==> config.mk <==
export PLATFORM = ihp-sg13g2
export DESIGN_NAME = and_shift_mul
export DESIGN_NICKNAME = d
export VERILOG_FILES = /design/src/rtl/and_shift_mul.sv
export SDC_FILE = /design/constraint.sdc
export NUM_CORES = 1
export LEC_CHECK = 0
export ABC_CLOCK_PERIOD_IN_PS = 4290
export BUFFER_PORTS_ARGS = -buffer_cell sg13g2_buf_1
export CORE_MARGIN = 20
export CORE_UTILIZATION = 30
export DETAILED_ROUTE_END_ITERATION = 6
export HOLD_SLACK_MARGIN = 0.05
export PLACE_DENSITY = 0.53
export SETUP_SLACK_MARGIN = 0.1
export SYNTH_ARGS = -nofsm -noshare
export SYNTH_HDL_FRONTEND = slang
export SYNTH_SLANG_ARGS = --single-unit
export TNS_END_PERCENT = 20
==> constraint.sdc <==
create_clock -name clk_i -period 4.29 [get_ports clk_i]
set_input_delay 0.429 -clock clk_i [delete_from_list [all_inputs] [get_ports clk_i]]
set_output_delay 0.429 -clock clk_i [all_outputs]
set_load 0.05 [all_outputs]
==> src/rtl/and_shift_mul.sv <==
// Sequential unsigned multiplier: each cycle ANDs A with BPC bits of B and adds the shifted partial products.
// Latency: WIDTH/BPC RUN cycles after accept (fewer with EARLY_EXIT), then at least one DONE cycle.
// Backpressure: result and out_valid_o hold in DONE until out_ready_i; in_ready_o is high only in IDLE.
module and_shift_mul #(
    parameter int WIDTH      = 32,
    parameter int BPC        = 1,
    parameter bit EARLY_EXIT = 1'b0
) (
    input  logic                 clk_i,
    input  logic                 rst_ni,
    input  logic                 in_valid_i,
    output logic                 in_ready_o,
    input  logic [WIDTH-1:0]     A_i,
    input  logic [WIDTH-1:0]     B_i,
    output logic                 out_valid_o,
    input  logic                 out_ready_i,
    output logic [2*WIDTH-1:0]   Y_o,
    output logic                 busy_o
);
    localparam int N  = WIDTH / BPC;
    localparam int CW = (N > 1) ? $clog2(N) : 1;

    typedef enum logic [1:0] {
        IDLE = 2'd0,
        RUN  = 2'd1,
        DONE = 2'd2
    } state_t;

    state_t               state;
    logic [WIDTH-1:0]     a_reg;
    logic [WIDTH-1:0]     b_reg;
    logic [WIDTH-1:0]     b_next;
    logic [2*WIDTH-1:0]   acc;
    logic [2*WIDTH-1:0]   acc_next;
    logic [2*WIDTH-1:0]   pp_sum;
    logic [2*WIDTH-1:0]   y_reg;
    logic [CW-1:0]        cnt;
    logic                 last;

    // Sum of the BPC gated partial products retired this cycle, aligned to their bit weight.
    always_comb begin
        pp_sum = '0;
        for (int k = 0; k < BPC; k++) begin
            if (b_reg[k]) begin
                pp_sum = pp_sum + ({{WIDTH{1'b0}}, a_reg} << (int'(cnt) * BPC + k));
            end
        end
    end

    assign acc_next = acc + pp_sum;
    assign b_next   = b_reg >> BPC;
    assign last     = (cnt == CW'(N - 1)) || (EARLY_EXIT && (b_next == '0));

    always_ff @(posedge clk_i or negedge rst_ni) begin
        if (!rst_ni) begin
            state <= IDLE;
            a_reg <= '0;
            b_reg <= '0;
            acc   <= '0;
            cnt   <= '0;
            y_reg <= '0;
        end else begin
            case (state)
                IDLE: begin
                    if (in_valid_i) begin
                        a_reg <= A_i;
                        b_reg <= B_i;
                        acc   <= '0;
                        cnt   <= '0;
                        state <= RUN;
                    end
                end
                RUN: begin
                    acc   <= acc_next;
                    b_reg <= b_next;
                    cnt   <= cnt + CW'(1);
                    if (last) begin
                        // Y_o has its own register so it survives the acc clear on the next accept.
                        y_reg <= acc_next;
                        state <= DONE;
                    end
                end
                DONE: begin
                    if (out_ready_i) begin
                        state <= IDLE;
                    end
                end
                default: state <= IDLE;
            endcase
        end
    end

    assign in_ready_o  = (state == IDLE);
    assign busy_o      = (state != IDLE);
    assign out_valid_o = (state == DONE);
    assign Y_o         = y_reg;

endmodule
==> results of run 1 <==
[power breakdown]
| part | total (W) | internal [W] | switching (W) |
|---|---|---|---|
| clock | 0.00235 | 0.00166 | 0.000685 |
| combinational | 0.00671 | 0.00296 | 0.00376 |
| sequential | 0.00414 | 0.00359 | 0.000553 |
| total | 0.0132 | 0.00821 | 0.00499 |
[cell usage in the layout (no fill, tap or decap), types with 8 or more instances in the layout]
master	instances
nand4_1	18
and3_1	9
nor2_1	88
nor3_1	23
buf_1	387
a22oi_1	40
nor2b_1	24
or2_1	29
buf_2	21
a21o_1	46
or3_1	10
buf_16	50
xor2_1	31
o21ai_1	267
and2_1	84
inv_1	77
a221oi_1	32
mux4_1	57
buf_8	15
dfrbpq_1	196
nand3_1	50
mux2_1	102
a21oi_1	99
nand2_1	270
nand2b_1	30
xnor2_1	91
buf_4	8
[metal layers]
layer / wire length [microns] / up-vias
Metal1: - / 7460
Metal5: 19 / -
Metal3: 33500 / 368
Metal4: 2480 / 2
Metal2: 32800 / 6874
[cell type report]
cell class | count | area, sq um | area share
clock buffers | 49 | 2220 | 0.0684
clock inverters | 7 | 38.1 | 0.00117
inverters | 73 | 403 | 0.0124
multi-input cells | 1458 | 16600 | 0.510
flip-flops and latches | 199 | 9750 | 0.300
repair buffers | 432 | 3510 | 0.108
[worst max-delay path, stage by stage, from the launching register on]
cell and delay [ns]:
dfrbpq_2 0.23, buf_8 0.12, buf_8 0.11, mux4_1 0.30, mux4_1 0.27, and2_1 0.14, xnor2_1 0.16, nor4_2 0.10
a21o_1 0.14, a221oi_1 0.17, buf_2 0.14, o21ai_1 0.07, buf_2 0.11, a22oi_1 0.11, a22oi_1 0.15, nand4_1 0.07
nand3_1 0.12, a221oi_1 0.12, or4_2 0.13, a21oi_2 0.07, o21ai_1 0.15, nor2b_2 0.05, o21ai_1 0.28, buf_2 0.17
xor2_1 0.16, a21o_1 0.15, a21o_1 0.10
[through the flow]
step | power, W | TNS [ns] | cells | utilization
after floorplan | 0.00921 | 0 | 1988 | -
after global placement | 0.0104 | 0 | 2079 | 0.308
after detailed placement | 0.0105 | 0 | 2079 | 0.308
after CTS | 0.0129 | 0 | 2136 | 0.331
after global routing | 0.0140 | -0.00946 | 2218 | 0.340
final | 0.0132 | 0 | 2218 | 0.340
[how the worst min path moves through the flow]
| stage | slack, ns | end | start |
|---|---|---|---|
| floorplan | 0.26 | b_reg[10] | b_reg[10] |
| global placement | 0.27 | Y_o[36] | Y_o[36] |
| detailed placement | 0.27 | Y_o[36] | Y_o[36] |
| CTS | 0.23 | a_reg[13] | A_i[13] |
| global route | 0.22 | a_reg[4] | A_i[4] |
| finish | 0.27 | Y_o[36] | Y_o[36] |
[what timing repair did]
action	in CTS	in global routing
endpoints found under the setup margin	3	8
pin swaps	2	44
cloned	0	0
setup buffers	1	82
gates resized for setup	2	50
[kinds of logic (layout without fill, tap and decap cells)]
group	count (synthesis)	in the layout	share of synthesized area
compound gates	488	488	0.166
buf+inv	331	561	0.104
mux	161	161	0.139
xor+xnor	122	122	0.0604
flops	199	199	0.333
simple gates	687	687	0.199
==> results by group, run 1 <==
Outcome
  – Status: finished with violations
  – Failing checks: max-fanout violations

Worst setup path
  – Crit path launch: cnt[0]
  – Crit path to: acc[62]
  – Worst path required time: 4.47 ns
  – R2R depth: 26
  – Worst setup EP type: register
  – Worst Path Max Fanout: 8
  – Reg2reg setup slack: 0.27 ns
  – Setup crit start kind: register
  – Crit Reg-Reg Startpoint: cnt[0]
  – Worst r2r dst: acc[62]
  – CP Class: register to register
  – CP Data Arrival Time: 4.20 ns

Synth
  – Synth Instances: 1988
  – Yosys reg bits: 199
  – Mean Syn Cell Area: 14.7 sq um
  – Primary FF master, synth: dfrbpq_1
  – Mapped Nets: 2056
  – Synth cell count leaders: 271 x nand2_1, 267 x o21ai_1, 199 x dfrbpq_1
  – Netlist cell types: 40
  – Synth area leader: dfrbpq_1
  – Post-synth top area share: 0.333
  – Mapped cell area: 29300 sq um
  – Sequential area share after synthesis: 0.333
  – Most common cell in the netlist: nand2_1
  – Top cells by area, synth: dfrbpq_1 33%, o21ai_1 8.3%, mux4_1 7.4%, nand2_1 6.7%, mux2_1 6.4%
  – YS warnings: 1

Die
  – Row count: 81
  – Core footprint: 95500 sq um
  – Height of the die: 353 microns
  – Die ar.: 124000 sq um
  – Io pins: 135
  – Chip width: 353 microns
  – Initial Util: 0.307
  – N_taps: 0

Clock network
  – Total CTS buffers: 49
  – # clock sinks: 199
  – CTS root buf: buf_16
  – CTS tree: done
  – Htree depth: 5
  – Reg clk slew, reported paths: 0.02 ns
  – Clk Latency, worst-skew pair: 0.31 ns
  – Clk buf depth: 3
  – Hold buffers post-CTS: 0

Placed design
  – Placed cell area: 29400 sq um
  – Worst slack at placement: 0.0380 ns
  – HPWL Detailed: 55.5 mm
  – GPL Wtd Cong: 0.544
  – Port buffer count: 134

Final layout
  – Fillers: 6270
  – Final Cell Area: 32500 sq um
  – Share of cells above drive strength 1: 0.0636
  – Synth-to-layout area growth: 10.9%
  – Layout Nets: 2281
  – Inserted Diodes: 0

Routing
  – 1st-iter DRT viols: 756
  – Final WL: 68.7 mm
  – Drt wl/cell: 31.0 microns
  – # DRC: 0
  – Total number of vias: 14704
  – Drt via density: 6.63
  – Detailed-router iteration count before antenna repair: 5
  – Final ANT Viol Nets: 0

Power
  – Pwr/cell area: 406 nW/um^2
  – Static Leak: 4110 nW
  – Worst vdd ir: 17.0 mV

Global route
  – Initial antenna violation count: 0
  – Metal4 Track Usage GR: 0.00146
  – Largest net degree at the start of global routing: 17
  – Global-route track usage on Metal2: 0.157
  – GR peak layer: Metal2
  – First-pass GRT wire length: 102 mm
  – Total GRT Usage: 0.0703
  – Vias in the first global route: 14629
  – Grt total ovfl: 0
  – Metal3 Use GR: 0.125

Timing
  – Final hold vios: 0
  – Endpoints failing setup: 0
  – Slew @ Worst Pin: 0.745 ns
  – Worst setup margin: 0.268 ns
  – Worst rel slew slack: 0.703
  – Hold WS: 0.275 ns
  – Fmax: 0.249 GHz
  – Min Tclk post-route: 4.02 ns
  – Final slew viol count: 0
  – Pins over their fanout limit: 1
  – Fin Clk Skew: 0.0121 ns
  – Fin crit share: 0.938

Job
  – Max_cap viols: 0

Min path
  – Hold path depth: 2
  – HP Class: register to register
Power figures use the tool's default switching activity.
==> inputs of run 2 (changes only) <==
ABC_CLOCK_PERIOD_IN_PS = 4150   (was 4290)
clock period = 4.15 ns   (was 4.29 ns; I/O delays follow)
==> results by group, run 2 (same netlist as run 1, synthesis figures left out) <==
Outcome
  – Status: finished with violations
  – Failing checks: max-fanout violations

Power
  – Worst vdd ir: 8.93 mV
  – Total power draw: 0.0135 W
  – Pwr/cell area: 419 nW/um^2
  – Static Leak: 4130 nW

Min path
  – Worst hold endpoint: Y_o[22]
  – Hold path depth: 2
  – HP Class: register to register
  – Hold Startpoint: Y_o[22]

Placed design
  – Placed cell area: 29600 sq um
  – GPL Wtd Cong: 0.534
  – Port buffer count: 134
  – HPWL Detailed: 55.5 mm

Routing
  – Metal3 Wirelength: 33.4 mm
  – # DRC: 0
  – Highest metal used: Metal5
  – 1st-iter DRT viols: 696
  – Detailed-router iteration count before antenna repair: 5
  – Drt wl/cell: 30.9 microns
  – Final ANT Viol Nets: 0
  – DRT Metal2 WL: 32.6 mm
  – Total number of vias: 14585
  – Drt via density: 6.61
  – Routed wl Metal4: 1.92 mm
  – Final WL: 68.2 mm

Timing
  – Final slew viol count: 0
  – Pins over their fanout limit: 1
  – Worst rel slew slack: 0.761
  – Endpoints failing setup: 0
  – Fin crit share: 0.932
  – Fmax: 0.258 GHz
  – Final hold vios: 0
  – RSZ-0062 raised after global routing: true
  – Fin Clk Skew: 0.0149 ns
  – Min Tclk post-route: 3.87 ns
  – Setup TNS: 0 ns
  – Slew @ Worst Pin: 0.598 ns

Final layout
  – Inserted Diodes: 0
  – Synth-to-layout area growth: 9.95%
  – Most common cell after layout, fill and taps aside: buf_1
  – Final Cell Area: 32200 sq um
  – Layout Nets: 2270
  – Share of cells above drive strength 1: 0.0607
  – Most frequent cells in the layout: 376 x buf_1, 271 x nand2_1, 267 x o21ai_1
  – Final Util: 0.337

Clock network
  – Reg clk slew, reported paths: 0.02 ns
  – Clk Latency, worst-skew pair: 0.31 ns
  – Hold buffers post-CTS: 0
  – Htree depth: 5
  – Clk buf depth: 3
  – CTS tree: done
  – CTS root buf: buf_16
  – # clock sinks: 199
  – Total CTS buffers: 49

Die
  – Height of the die: 353 microns
  – Io pins: 135
  – Chip width: 353 microns
  – Core footprint: 95500 sq um
  – Die ar.: 124000 sq um
  – Initial Util: 0.307
  – Row count: 81
  – N_taps: 0

Worst setup path
  – R2R depth: 28
  – Cell mode on critical path: o21ai_1
  – Worst Path Max Fanout: 8
  – Worst r2r dst: acc[62]
  – CP Data Arrival Time: 4.06 ns
  – Worst path required time: 4.34 ns
  – Critical-path top delay cell: or4_2
  – CP Class: register to register
  – Setup crit start kind: register
  – Reg2reg setup slack: 0.28 ns
  – CP peak stage delay: 0.28 ns
  – Crit Reg-Reg Startpoint: cnt[3]
  – Worst setup EP type: register

Global route
  – Largest net degree at the start of global routing: 17
  – Grt total ovfl: 0
  – First-pass GRT wire length: 102 mm
  – Initial antenna violation count: 0
  – Total GRT Usage: 0.0703
  – Vias in the first global route: 14672

Job
  – Max_cap viols: 0
## run 2: routing by layer
layer,vias up,track usage
Metal2,6823,0.155
Metal5,-,0.000663
Metal3,313,0.126
Metal1,7440,-
Metal4,9,0.00150
## run 2: stage by stage
| stage | std cells | setup slack [ns] | hold WS (ns) |
|---|---|---|---|
| finish | 2207 | 0.281 | 0.277 |
| global route | 2207 | 0.0671 | 0.216 |
| CTS | 2171 | 0.101 | 0.221 |
| detailed placement | 2115 | 0.00688 | 0.275 |
| global placement | 2114 | 0.143 | 0.272 |
| floorplan | 1988 | 0.700 | 0.262 |
## run 2: repair_timing
item,CTS,global route
setup buffers,0,36
gates resized for setup,1,35
pin swaps,1,26
setup endpoints to repair,4,10
## run 2: area by class of cell
type,count,area (sq um)
clock inverters,7,38.1
inverters,73,403
repair buffers,421,3240
multi-input cells,1458,16600
clock buffers,49,2220
flip-flops and latches,199,9750
fillers,6246,63300
## run 2: critical path: cells and delay by family, from the launching register on
| kind | cells | cell delay (ns) |
|---|---|---|
| xor gates and xnor gates | 1 | 0.12 |
| muxes | 3 | 0.61 |
| and+or+nand+nor | 8 | 1.05 |
| buffers and inverters | 6 | 0.60 |
| AOI/OAI and AO/OA | 10 | 1.15 |
| DFF | 1 | 0.22 |
## run 2: worst max path at each step
| stage | start | end | slack, ns | cells past startpoint |
|---|---|---|---|---|
| 6_report | cnt[3] | acc[62] | 0.28 | 28 |
| 5_1_grt | cnt[1] | acc[62] | 0.07 | 28 |
| 4_1_cts | cnt[3] | acc[62] | 0.10 | 27 |
| 3_5_place_dp | cnt[3] | acc[62] | 0.007 | 27 |
| 3_3_place_gp | cnt[1] | acc[62] | 0.14 | 26 |
| 2_1_floorplan | cnt[0] | acc[62] | 0.70 | 26 |
## run 2: where the power goes
group          internal (W)  switching [W]
Sequential          0.00371       0.000571
Combinational       0.00295        0.00384
Clock               0.00172       0.000710
Total               0.00838        0.00512
==> inputs of run 3 (changes only) <==
CORE_MARGIN = 22   (was 20)
==> results by group, run 3 (same netlist as run 1, synthesis figures left out) <==
Routing
  – Total number of vias: 14873
  – 1st-iter DRT viols: 782
  – Final ANT Viol Nets: 0
  – Drt wl/cell: 30.9 microns
  – # DRC: 0
  – Drt via density: 6.60
  – Final WL: 69.7 mm
  – Detailed-router iteration count before antenna repair: 5

Die
  – Die ar.: 127000 sq um
  – Initial Util: 0.303
  – Core footprint: 96900 sq um
  – Chip width: 357 microns
  – Height of the die: 357 microns
  – Row count: 82
  – N_taps: 0
  – Io pins: 135

Min path
  – HP Class: register to register
  – Hold path depth: 2
  – Worst hold endpoint: Y_o[36]
  – Hold Startpoint: Y_o[36]

Global route
  – Grt total ovfl: 0
  – Total GRT Usage: 0.0706
  – Vias in the first global route: 15131
  – Largest net degree at the start of global routing: 17
  – First-pass GRT wire length: 106 mm
  – Initial antenna violation count: 0

Worst setup path
  – Worst setup EP type: register
  – Worst Path Max Fanout: 8
  – Cell mode on critical path: buf_2
  – R2R depth: 51
  – Critical-path top delay cell: mux4_1
  – Reg2reg setup slack: -0.24 ns
  – CP Buf/Inv Count: 42
  – CP peak stage delay: 0.28 ns
  – Kind of cell adding the most delay to the critical path: buffers and inverters
  – CP Depth: 51
  – CP Data Arrival Time: 4.58 ns
  – Worst path required time: 4.34 ns
  – Worst r2r dst: acc[21]
  – Setup crit start kind: register
  – CP Class: register to register
  – Crit Reg-Reg Startpoint: cnt[1]

Timing
  – Min Tclk post-route: 4.39 ns
  – Slew @ Worst Pin: 0.532 ns
  – RSZ-0062 raised after global routing: true
  – Hold WS: 0.277 ns
  – Endpoints failing setup: 5
  – Worst setup margin: -0.238 ns
  – Fmax: 0.228 GHz
  – Fin crit share: 1.06
  – Final hold vios: 0
  – Worst rel slew slack: 0.788
  – Fin Clk Skew: 0.0169 ns
  – Pins over their fanout limit: 1
  – Final slew viol count: 0

Clock network
  – Clk buf depth: 3
  – # clock sinks: 199
  – Clk Latency, worst-skew pair: 0.31 ns
  – Reg clk slew, reported paths: 0.02 ns
  – Total CTS buffers: 49
  – Hold buffers post-CTS: 0
  – CTS tree: done
  – CTS root buf: buf_16
  – Htree depth: 5

Placed design
  – GPL Wtd Cong: 0.521
  – Port buffer count: 134
  – HPWL Detailed: 56.7 mm
  – Dpl cells: 2133
  – Worst slack at placement: 0.0000688 ns

Final layout
  – Fillers: 6366
  – Synth-to-layout area growth: 11.8%
  – Register area: 9760 sq um
  – Layout Nets: 2318
  – Most common cell after layout, fill and taps aside: buf_1
  – Most frequent cells in the layout: 400 x buf_1, 269 x nand2_1, 267 x o21ai_1
  – Inserted Diodes: 0
  – Final Util: 0.338
  – Post-Layout Cell Count: 2255
  – Share of cells above drive strength 1: 0.0718
  – Multi-input gate area: 16600 sq um

Outcome
  – Status: finished with violations
  – Failing checks: max-fanout violations, negative setup slack

Power
  – Pwr/cell area: 420 nW/um^2
  – Static Leak: 4180 nW
  – Worst vdd ir: 7.67 mV

Job
  – Max_cap viols: 0
## run 3: what timing repair did
item	CTS	global route
endpoints found under the setup margin	4	12
pin swaps	11	9
setup buffers	52	14
gates resized for setup	9	50
## run 3: worst max-delay path by stage
stage,from,to
after floorplan,cnt[0],acc[62]
after global placement,cnt[1],acc[62]
after detailed placement,cnt[0],acc[62]
after CTS,cnt[1],acc[62]
after global routing,cnt[1],Y_o[21]
final,cnt[1],acc[21]
## run 3: area by class of cell
type | count | share of cell area
inverters | 73 | 0.0122
flip-flops and latches | 199 | 0.298
clock buffers | 49 | 0.0678
repair buffers | 469 | 0.115
clock inverters | 7 | 0.00116
multi-input cells | 1458 | 0.506
## run 3: report_power, final
part,internal (W),switching (W),total [W]
registers,0.00371,0.000572,0.00429
logic,0.00313,0.00392,0.00705
clock network,0.00172,0.000704,0.00242
## run 3: routing by layer
layer / wire length (microns) / GRT usage / vias up
Metal1: - / - / 7541
Metal2: 33800 / 0.159 / 6940
Metal3: 33400 / 0.123 / 390
Metal4: 2600 / 0.00289 / 2
Metal5: 3 / 0 / -
## run 3: per-stage QoR
step / power [W] / cell area [sq um] / setup TNS, ns
2_1_floorplan: 0.00952 / 29300 / 0
3_3_place_gp: 0.0109 / 29800 / -0.0188
3_5_place_dp: 0.0110 / 29800 / 0
4_1_cts: 0.0136 / 32500 / 0
5_1_grt: 0.0146 / 32800 / -2.56
6_report: 0.0138 / 32800 / -0.907
## run 3: worst min-delay path, stage by stage (launching register included)
cell and delay (ns):
dfrbpq_1 0.17, nand2_1 0.03, o21ai_1 0.04
